[src/rtl/mem_port_arbiter_if.sv]
// Requester-side bus for mem_port_arbiter: one outstanding transaction with
// a req/gnt/rvalid handshake.
//   req    master -> arbiter  request, held with payload until gnt
//   we     master -> arbiter  byte write enables, all-zero means read
//   addr   master -> arbiter  address
//   wdata  master -> arbiter  write data
//   gnt    arbiter -> master  one-cycle pulse, command issued to memory
//   rvalid arbiter -> master  one-cycle pulse, rdata valid
//   rdata  arbiter -> master  read data, held until the next read response
interface mem_port_arbiter_if #(
    parameter int ADDR_W = 32,
    parameter int DATA_W = 32
);
    logic                  req;
    logic [DATA_W/8-1:0]   we;
    logic [ADDR_W-1:0]     addr;
    logic [DATA_W-1:0]     wdata;
    logic                  gnt;
    logic                  rvalid;
    logic [DATA_W-1:0]     rdata;

    modport master (output req, we, addr, wdata, input gnt, rvalid, rdata);
    modport slave  (input req, we, addr, wdata, output gnt, rvalid, rdata);
endinterface

[src/rtl/mem_port_arbiter.sv]
// Shares one unified instruction/data memory between the multicycle CPU
// (port c) and a second master such as an accelerator or DMA (port a).
// One transaction is in flight at a time: IDLE -> ISSUE -> IDLE for writes,
// IDLE -> ISSUE -> WAIT -> RESP -> IDLE for reads.
// Ports:
//   clk      rising-edge clock
//   reset_n  asynchronous active-low reset
//   c, a     requester buses (slave side of mem_port_arbiter_if)
//   m_en     memory command strobe
//   m_we     memory byte enables, zero whenever m_en is low
//   m_addr   memory address
//   m_wdata  memory write data
//   m_rdata  memory read data, valid RD_LAT cycles after m_en
//   busy     high whenever a transaction is in progress
// ARB_MODE 0 alternates between ports under contention; ARB_MODE 1 gives
// the CPU absolute priority (port a may starve).
module mem_port_arbiter #(
    parameter int unsigned ADDR_W   = 32,
    parameter int unsigned DATA_W   = 32,
    parameter int unsigned RD_LAT   = 1,
    parameter int unsigned ARB_MODE = 0
) (
    input  logic                clk,
    input  logic                reset_n,
    mem_port_arbiter_if.slave   c,
    mem_port_arbiter_if.slave   a,
    output logic                m_en,
    output logic [DATA_W/8-1:0] m_we,
    output logic [ADDR_W-1:0]   m_addr,
    output logic [DATA_W-1:0]   m_wdata,
    input  logic [DATA_W-1:0]   m_rdata,
    output logic                busy
);
    localparam int unsigned BE_W = DATA_W / 8;
    localparam logic [2:0]  LAT  = 3'(RD_LAT);

    typedef enum logic [1:0] {IDLE, ISSUE, WAIT, RESP} state_t;

    state_t              state_q, state_d;
    logic                id_q, id_d;       // owner of current transaction: 0 = c, 1 = a
    logic                last_q, last_d;   // port granted most recently: 0 = c, 1 = a
    logic [BE_W-1:0]     we_q, we_d;
    logic [ADDR_W-1:0]   addr_q, addr_d;
    logic [DATA_W-1:0]   wdata_q, wdata_d;
    logic [2:0]          cnt_q, cnt_d;
    logic [DATA_W-1:0]   c_rdata_q, c_rdata_d;
    logic [DATA_W-1:0]   a_rdata_q, a_rdata_d;
    logic                pick_a;

    // Winner when arbitrating in IDLE; only meaningful if some req is set.
    always_comb begin
        if (ARB_MODE == 1)
            pick_a = !c.req;
        else
            pick_a = a.req && (!c.req || !last_q);
    end

    always_ff @(posedge clk or negedge reset_n) begin
        if (!reset_n) begin
            state_q   <= IDLE;
            id_q      <= 1'b0;
            last_q    <= 1'b1;
            we_q      <= '0;
            addr_q    <= '0;
            wdata_q   <= '0;
            cnt_q     <= '0;
            c_rdata_q <= '0;
            a_rdata_q <= '0;
        end else begin
            state_q   <= state_d;
            id_q      <= id_d;
            last_q    <= last_d;
            we_q      <= we_d;
            addr_q    <= addr_d;
            wdata_q   <= wdata_d;
            cnt_q     <= cnt_d;
            c_rdata_q <= c_rdata_d;
            a_rdata_q <= a_rdata_d;
        end
    end

    always_comb begin
        state_d   = state_q;
        id_d      = id_q;
        last_d    = last_q;
        we_d      = we_q;
        addr_d    = addr_q;
        wdata_d   = wdata_q;
        cnt_d     = cnt_q;
        c_rdata_d = c_rdata_q;
        a_rdata_d = a_rdata_q;
        case (state_q)
            IDLE: begin
                if (c.req || a.req) begin
                    id_d    = pick_a;
                    last_d  = pick_a;
                    we_d    = pick_a ? a.we    : c.we;
                    addr_d  = pick_a ? a.addr  : c.addr;
                    wdata_d = pick_a ? a.wdata : c.wdata;
                    state_d = ISSUE;
                end
            end
            ISSUE: begin
                if (we_q != '0) begin
                    state_d = IDLE;
                end else begin
                    cnt_d   = LAT;
                    state_d = WAIT;
                end
            end
            WAIT: begin
                cnt_d = cnt_q - 3'd1;
                // Last wait cycle: memory data is valid now.
                if (cnt_q == 3'd1) begin
                    if (id_q) a_rdata_d = m_rdata;
                    else      c_rdata_d = m_rdata;
                    state_d = RESP;
                end
            end
            RESP:    state_d = IDLE;
            default: state_d = IDLE;
        endcase
    end

    assign m_en     = (state_q == ISSUE);
    assign m_we     = m_en ? we_q    : '0;
    assign m_addr   = m_en ? addr_q  : '0;
    assign m_wdata  = m_en ? wdata_q : '0;
    assign c.gnt    = m_en && !id_q;
    assign a.gnt    = m_en &&  id_q;
    assign c.rvalid = (state_q == RESP) && !id_q;
    assign a.rvalid = (state_q == RESP) &&  id_q;
    assign c.rdata  = c_rdata_q;
    assign a.rdata  = a_rdata_q;
    assign busy     = (state_q != IDLE);
endmodule
[src/flat_wrapper.sv]
// flat-port wrapper written by rule: the top's interface ports become plain ports
module mem_port_arbiter_flat 
#(
    parameter int unsigned ADDR_W   = 32,
    parameter int unsigned DATA_W   = 32,
    parameter int unsigned RD_LAT   = 1,
    parameter int unsigned ARB_MODE = 0
)
  (clk, reset_n, m_en, m_we, m_addr, m_wdata, m_rdata, busy, c_req, c_we, c_addr, c_wdata, c_gnt, c_rvalid, c_rdata, a_req, a_we, a_addr, a_wdata, a_gnt, a_rvalid, a_rdata);
  mem_port_arbiter_if #(.ADDR_W(ADDR_W), .DATA_W(DATA_W)) c_i ();
  mem_port_arbiter_if #(.ADDR_W(ADDR_W), .DATA_W(DATA_W)) a_i ();
  input  logic clk;
  input  logic reset_n;
  output logic m_en;
  output logic [DATA_W/8-1:0] m_we;
  output logic [ADDR_W-1:0] m_addr;
  output logic [DATA_W-1:0] m_wdata;
  input  logic [DATA_W-1:0] m_rdata;
  output logic busy;
  input wire logic [$bits(c_i.req)-1:0] c_req;
  input wire logic [$bits(c_i.we)-1:0] c_we;
  input wire logic [$bits(c_i.addr)-1:0] c_addr;
  input wire logic [$bits(c_i.wdata)-1:0] c_wdata;
  output wire logic [$bits(c_i.gnt)-1:0] c_gnt;
  output wire logic [$bits(c_i.rvalid)-1:0] c_rvalid;
  output wire logic [$bits(c_i.rdata)-1:0] c_rdata;
  input wire logic [$bits(a_i.req)-1:0] a_req;
  input wire logic [$bits(a_i.we)-1:0] a_we;
  input wire logic [$bits(a_i.addr)-1:0] a_addr;
  input wire logic [$bits(a_i.wdata)-1:0] a_wdata;
  output wire logic [$bits(a_i.gnt)-1:0] a_gnt;
  output wire logic [$bits(a_i.rvalid)-1:0] a_rvalid;
  output wire logic [$bits(a_i.rdata)-1:0] a_rdata;
  assign c_i.req = c_req;
  assign c_i.we = c_we;
  assign c_i.addr = c_addr;
  assign c_i.wdata = c_wdata;
  assign c_gnt = c_i.gnt;
  assign c_rvalid = c_i.rvalid;
  assign c_rdata = c_i.rdata;
  assign a_i.req = a_req;
  assign a_i.we = a_we;
  assign a_i.addr = a_addr;
  assign a_i.wdata = a_wdata;
  assign a_gnt = a_i.gnt;
  assign a_rvalid = a_i.rvalid;
  assign a_rdata = a_i.rdata;
  mem_port_arbiter #(.ADDR_W(ADDR_W), .DATA_W(DATA_W), .RD_LAT(RD_LAT), .ARB_MODE(ARB_MODE)) u_core (.clk(clk), .reset_n(reset_n), .c(c_i), .a(a_i), .m_en(m_en), .m_we(m_we), .m_addr(m_addr), .m_wdata(m_wdata), .m_rdata(m_rdata), .busy(busy));
endmodule
[config.mk]
export PLATFORM = asap7
export DESIGN_NAME = mem_port_arbiter_flat
export DESIGN_NICKNAME = d
export VERILOG_FILES = /design/src/rtl/mem_port_arbiter_if.sv /design/src/rtl/mem_port_arbiter.sv /design/src/flat_wrapper.sv
export SDC_FILE = /design/constraint.sdc
export NUM_CORES = 1
export LEC_CHECK = 0
export BUFFER_PORTS_ARGS = -buffer_cell BUFx4_ASAP7_75t_R
export CAP_MARGIN = 20
export CORE_ASPECT_RATIO = 0.5
export CORE_MARGIN = 1
export CORE_UTILIZATION = 33
export CORNER = WC
export DETAILED_ROUTE_END_ITERATION = 8
export GPL_TIMING_DRIVEN = 0
export PLACE_DENSITY_LB_ADDON = 0.1
export SYNTH_ARGS = -nofsm -noshare
export SYNTH_HDL_FRONTEND = slang
export SYNTH_SLANG_ARGS = --single-unit
[constraint.sdc]
# times in ps, capacitances in fF
create_clock -name clk -period 390 [get_ports clk]
set_clock_uncertainty 20 [all_clocks]
set_input_delay 39 -clock clk [delete_from_list [all_inputs] [get_ports clk]]
set_output_delay 39 -clock clk [all_outputs]
set_load 1 [all_outputs]
==> flow_metrics.env, run 1 <==
export IMPL_multi_input_area_um2=48.6
export IMPL_m4_usage_pct=2.86
export IMPL_yosysSeqAreaShare_pct=49.5
export IMPL_async_flop_share_pct=100
export IMPL_yosysWarnings=1
export IMPL_io_buffers=309
export IMPL_use_m3_pct=21.3
export IMPL_synth_avg_cell_area_um2=0.151
export IMPL_cts_tree="done"
export IMPL_syn_inst=705
export IMPL_crit_buf_inv=7
export IMPL_h_tree_depth=4
export IMPL_m2_usage_pct=20.0
export IMPL_worst_setup_path_end_kind="register"
export IMPL_ys_seq_elements=139
export IMPL_drtAntennaViolNets=0
export IMPL_cts_clk_slew_worst_paths_ps=19
export IMPL_routed_wirelength_um=3550
export IMPL_drt_iter0_drc=156
export IMPL_finalWeightedCongestion=0.573
export IMPL_wl_per_cell_um=2.07
export IMPL_instances_no_fill=1712
export IMPL_design_area_um2=204
export IMPL_grt_pass1_wl_um=5050
export IMPL_vias_per_cell=6.19
export IMPL_start_util_pct=33.8
export IMPL_rows=46
export IMPL_fin_crit_ps=472
export IMPL_cts_root_buf="BUFx8"
export IMPL_synth_distinct_cells=26
export IMPL_n_antenna_cell=0
export IMPL_syn_area_um2=106
export IMPL_slew_headroom_pct=42.6
export IMPL_cts_sinks=139
export IMPL_drive_above_1_share_pct=58.2
export IMPL_core_area_um2=315
export IMPL_dpl_instance_area_um2=149
export IMPL_maxClockFrequency_ghz=2.12
export IMPL_finalNetCount=1756
export IMPL_io_pins=310
export IMPL_numCtsBuffers=17
export IMPL_violations="setup timing"
export IMPL_fin_ws_ps=-82.0
export IMPL_area_growth_pct=91.5
export IMPL_worstSkewPairLatency_ps=113
export IMPL_crit_family="buffers and inverters"
export IMPL_worst_ep_required_time_ps=444
export IMPL_vias=10589
export IMPL_grtUsageTotal_pct=10.0
export IMPL_cpPeakStageDelay_ps=91
export IMPL_finalCritPeriodShare_pct=121
export IMPL_setup_worst_path_start_class="register"
export IMPL_worst_path_max_delay_cell="DFFASRHQNx1"
export IMPL_place_hpwl_um=2380
export IMPL_ir_drop_mv=4.89
export IMPL_grt_pass1_vias=9865
export IMPL_status="finished, violations left"
export IMPL_dp_cells=1271
export IMPL_p_per_area_nw_per_um2=12500
export IMPL_firstDrtPassIters=4
export IMPL_gr_total_overflow=0
export IMPL_tightest_slew_ps=184
export IMPL_max_cap_violations=0
export IMPL_finish_utilization_pct=64.8
export IMPL_slew_violations=0
export IMPL_drc=0
export IMPL_cp_arrival_ps=526
export IMPL_grt_max_degree=53
export IMPL_crit_path_cell_trace="BUFx12, BUFx2, BUFx6f, NAND2x2, AO21x1, BUFx6f, BUFx12f, BUFx6f, BUFx12f, AOI21x1, AOI22x1"
export IMPL_cpMostUsedCell="BUFx6f"
export IMPL_ys_flop_type="DFFASRHQNx1"
export IMPL_seq_area_um2=52.7
export IMPL_fillers=1609
export IMPL_setup_viol=211
export IMPL_die_area_um2=403
export IMPL_cts_max_path_buffers=2
export IMPL_rsz0062_at_grt="true"
export IMPL_cp_max_fo=7
export IMPL_finalHoldViolCount=0
export IMPL_path_class="register to register"
export IMPL_die_h_um=14.7
export IMPL_hold_path_class="input port to asynchronous set/reset pin"
export IMPL_p_leak_nw=2710
export IMPL_fp_dieW_um=27.4
export IMPL_busiest_layer="M3"
-- flip-flops by register name, summed over array words and instances, names as in the netlist --
name            cells
u_core.cnt_q        3
u_core.id_q         1
u_core.addr_q      32
u_core.a.rdata     32
u_core.we_q         4
u_core.last_q       1
u_core.state_q      2
u_core.c.rdata     32
u_core.wdata_q     32
-- tightest hold or removal path, stage by stage --
cell and delay, ps:
BUFx2 19, BUFx2 24, BUFx6f 20, BUFx2 85
-- path summary, 6_finish.rpt --
check | start | end | slack, ps | depth (start not counted)
hold / removal | reset_n | u_core.addr_q[6] | 2 | 4
hold reg to reg | u_core.addr_q[9] | u_core.addr_q[9] | 67 | 1
setup / recovery | u_core.state_q[0] | u_core.wdata_q[30] | -82 | 11
max in group asynchronous | reset_n | u_core.a.rdata[29] | 135 | 6
min in group clk | a_addr[8] | u_core.addr_q[8] | 3 | 5
setup reg to reg | u_core.state_q[0] | u_core.wdata_q[30] | -82 | 11
-- report_power, final --
part           total, W  switching [W]  internal [W]
logic           0.00148       0.000618      0.000863
registers      0.000641       0.000123      0.000517
clock network  0.000416       0.000170      0.000246
-- cell usage in the layout (no fill, tap or decap), types with 2 or more instances in the layout --
cell and count:
INVx1 70, AOI211x1 2, BUFx4f 5, AO21x1 35
OA21x2 33, NAND2x2 3, NAND2x1 69, INVx5 4
INVx2 3, BUFx4 238, AOI21x1 70, NOR2x1 2
TIEHIx1 139, BUFx2 375, BUFx6f 101, DFFASRHQNx1 139
NOR2x2 66, AND3x1 36, INVx6 2, AOI22x1 68
BUFx3 14, OR3x1 34, AO32x1 2, BUFx16f 18
INVx3 4, CKINVDCx5p33 4, BUFx12f 48
-- kinds of logic after synthesis --
family	Yosys count	share of synthesized area, %
flip-flops	139	49.5
AO/OA/AOI/OAI	210	23.6
other	1	0.0411
buffers and inverters	138	8.59
XOR/XNOR	1	0.151
AND/OR/NAND/NOR	216	18.1
-- final cells by class --
cell class                 instances  share of cell area (%)
timing repair buffer             725                    35.3
sequential                       139                    25.9
multi-input combinational        427                    23.8
buffer                            60                    5.00
tie                              139                    2.98
clock buffer                      17                    2.60
inverter                          75                    1.71
tap                              116                    1.66
clock inverter                    14                    1.08
-- synth_stat cells (9+ instances only) --
| cell | number | area share, % |
|---|---|---|
| AOI21x1 | 70 | 7.7 |
| NOR2x1 | 68 | 5.6 |
| DFFASRHQNx1 | 139 | 50 |
| OA21x2 | 33 | 3.2 |
| AND3x1 | 36 | 3.0 |
| OR3x1 | 34 | 2.8 |
| BUFx2 | 40 | 2.7 |
| NAND2x1 | 71 | 5.8 |
| INVx1 | 74 | 3.0 |
| BUFx6f | 9 | 1.2 |
| AOI22x1 | 68 | 9.3 |
| AO21x1 | 35 | 2.9 |
-- what timing repair did --
action	CTS	global route
hold buffers	266	79
setup endpoints to repair	204	211
pin swaps	3	35
resized for setup	285	130
cloned	9	20
endpoints found under the hold margin	181	41
setup buffers	12	27
-- per-stage QoR --
stage | TNS, ps | power (W) | setup WS, ps | hold slack (ps)
floorplan | -39.9 | 0.00119 | -4.26 | -23.8
global placement | -7400 | 0.00159 | -101 | 65.9
detailed placement | -8205 | 0.00159 | -106 | 23.6
CTS | -11451 | 0.00235 | -80.5 | -48.7
global route | -16295 | 0.00263 | -94.9 | -0.231
finish | -14075 | 0.00254 | -82.0 | 2.18
-- metal layers --
| metal | share of wire, % | vias to the layer above | wire [um] |
|---|---|---|---|
| M6 | 0 | 2 | 0 |
| M3 | 52 | 617 | 1860 |
| M5 | 7.4 | 2 | 264 |
| M2 | 34 | 5712 | 1190 |
| M7 | 0 | - | 0 |
| M4 | 6.6 | 286 | 233 |
| M1 | - | 3970 | - |
No activity file was read; power rests on OpenSTA's default activity.
==> inputs of run 2 (changes only) <==
--- a/config.mk
+++ b/config.mk
@@ -13,6 +13,7 @@
 export CORNER = WC
 export DETAILED_ROUTE_END_ITERATION = 8
 export GPL_TIMING_DRIVEN = 0
+export HOLD_SLACK_MARGIN = 15.0
 export PLACE_DENSITY_LB_ADDON = 0.1
 export SYNTH_ARGS = -nofsm -noshare
 export SYNTH_HDL_FRONTEND = slang
==> run 2 against run 1 <==
  * Total power grew 1.1%
  * Routed wire length grew 8.8%
  * The flow still finishes with violations (setup timing)
  * Flip-flop and latch count is the same
  * Cell area grew 5.3%
  * Critical endpoint is now u_core.addr_q[0]
  * Die area is the same
  * Global-route usage is essentially flat
  * Count of clock-buffer cells in the layout is the same
  * Hold slack gained 19 ps
  * Maximum frequency shrank 0.20%
  * Combinational power is essentially flat
  * Largest power group unchanged
  * Cell count grew 8.4%
  * Register-to-register slack is essentially flat
==> flow_metrics.env, run 2 (synthesis results as in run 1) <==
export IMPL_fin_ws_ps=-83.0
export IMPL_final_cell_mix="515 x BUFx2, 238 x BUFx4, 139 x DFFASRHQNx1, 139 x TIEHIx1, 102 x BUFx6f"
export IMPL_cts_root_buf="BUFx8"
export IMPL_status="finished, violations left"
export IMPL_finalHoldViolCount=0
export IMPL_rows=46
export IMPL_fin_crit_ps=473
export IMPL_switching_share_pct=36.0
export IMPL_io_buffers=309
export IMPL_setup_worst_path_start_class="register"
export IMPL_routed_wirelength_um=3860
export IMPL_die_area_um2=403
export IMPL_vias=11393
export IMPL_cts_sinks=139
export IMPL_rsz0062_at_grt="true"
export IMPL_setup_viol=209
export IMPL_tns_ps=-14273
export IMPL_fp_dieW_um=27.4
export IMPL_violations="setup timing"
export IMPL_grt_pass1_wl_um=5070
export IMPL_gr_total_overflow=0
export IMPL_finalCritPeriodShare_pct=121
export IMPL_cts_tree="done"
export IMPL_cts_max_path_buffers=2
export IMPL_maxClockFrequency_ghz=2.11
export IMPL_io_pins=310
export IMPL_p_switching_w=0.000926
export IMPL_slew_violations=0
export IMPL_p_leak_nw=2850
export IMPL_holdWs_ps=21.3
export IMPL_core_area_um2=315
export IMPL_tightest_slew_ps=184
export IMPL_fillers=1492
export IMPL_place_hpwl_um=2380
export IMPL_wl_per_cell_um=2.08
export IMPL_cell_internal_pwr_w=0.00164
export IMPL_worstSkewPairLatency_ps=113
export IMPL_n_antenna_cell=0
export IMPL_grtUsageTotal_pct=10.0
export IMPL_ir_drop_mv=4.95
export IMPL_drtAntennaViolNets=0
export IMPL_cp_max_fo=7
export IMPL_cp_arrival_ps=527
export IMPL_combPwrFrac_pct=58.7
export IMPL_grt_max_degree=53
export IMPL_max_cap_violations=0
export IMPL_start_util_pct=33.8
export IMPL_final_common_cell="BUFx2"
export IMPL_multi_input_area_um2=48.7
export IMPL_drive_above_1_share_pct=61.7
export IMPL_seq_area_um2=52.7
export IMPL_die_h_um=14.7
export IMPL_dp_slack_ps=-106
export IMPL_clockPowerShare_pct=16.2
export IMPL_worst_setup_path_end_kind="register"
export IMPL_drc=0
export IMPL_finalNetCount=1899
export IMPL_firstDrtPassIters=4
export IMPL_drt_iter0_drc=182
export IMPL_slew_headroom_pct=42.6
export IMPL_path_class="register to register"
export IMPL_finalWeightedCongestion=0.573
export IMPL_worst_ep_required_time_ps=444
export IMPL_grt_pass1_vias=9908
export IMPL_vias_per_cell=6.14
export IMPL_p_seq_share_pct=25.0
export IMPL_hold_path_class="input port to register"
export IMPL_cts_clk_slew_worst_paths_ps=20
export IMPL_p_per_area_nw_per_um2=12000
export IMPL_numCtsBuffers=17
export IMPL_h_tree_depth=4
export IMPL_area_growth_pct=102
==> run 2: worst paths after layout <==
path	cells after the start	slack [ps]	start	endpoint
worst max register to register	11	-83	u_core.state_q[0]	u_core.addr_q[0]
worst max-delay path	11	-83	u_core.state_q[0]	u_core.addr_q[0]
worst min-delay path	5	21	m_rdata[19]	u_core.c.rdata[19]
worst min register to register	1	67	u_core.addr_q[9]	u_core.addr_q[9]
max in group asynchronous	7	113	reset_n	u_core.last_q
min in group asynchronous	5	26	reset_n	u_core.addr_q[13]
==> run 2: final cells by class <==
cell class / count / share of cell area [%]
buffer: 59 / 4.68
clock buffer: 17 / 2.47
clock inverter: 14 / 1.03
inverter: 75 / 1.62
multi-input combinational: 427 / 22.7
sequential: 139 / 24.6
tap: 116 / 1.58
tie: 139 / 2.83
timing repair buffer: 869 / 38.5
==> run 2: per-stage QoR <==
stage / area (um2) / utilization [%] / instances / power, W
3_3_place_gp: 147 / 46.9 / 1268 / 0.00159
2_1_floorplan: 112 / - / 843 / 0.00119
5_1_grt: 214 / 68.2 / 1855 / 0.00265
6_report: 214 / 68.2 / 1855 / 0.00257
4_1_cts: 188 / 59.6 / 1589 / 0.00235
3_5_place_dp: 149 / 47.2 / 1271 / 0.00159
==> run 2: critical path, stage by stage, from the launching register on <==
cell and delay (ps):
DFFASRHQNx1 86, BUFx12 41, BUFx2 29, BUFx6f 28, NAND2x2 14, AO21x1 37, BUFx6f 35, BUFx12f 37
BUFx6f 30, BUFx12f 25, BUFx3 27, AOI22x1 19
==> run 2: layer usage <==
| layer | GRT usage, % | share of wire (%) | routed length (um) |
|---|---|---|---|
| M7 | 0 | 0 | 0 |
| M6 | 0 | 0 | 0 |
| M5 | 4.99 | 8.1 | 314 |
| M4 | 2.85 | 6.9 | 268 |
| M3 | 21.3 | 53 | 2040 |
| M2 | 20.0 | 32 | 1230 |
==> run 2: repair_timing <==
action	in CTS	in global routing
gates resized for setup	285	137
setup endpoints to repair	204	211
cloned	9	20
pin swaps	3	42
hold endpoints to repair	271	69
hold buffers	266	222
setup buffers	12	28
==> run 2: power by group through the flow <==
stage          Sequential [W]  Clock, W  Combinational [W]
2_1_floorplan        0.000607         0           0.000583
3_5_place_dp         0.000619         0           0.000974
3_3_place_gp         0.000617         0           0.000969
4_1_cts              0.000637  0.000420            0.00130
5_1_grt              0.000651  0.000435            0.00157
6_report             0.000644  0.000417            0.00151
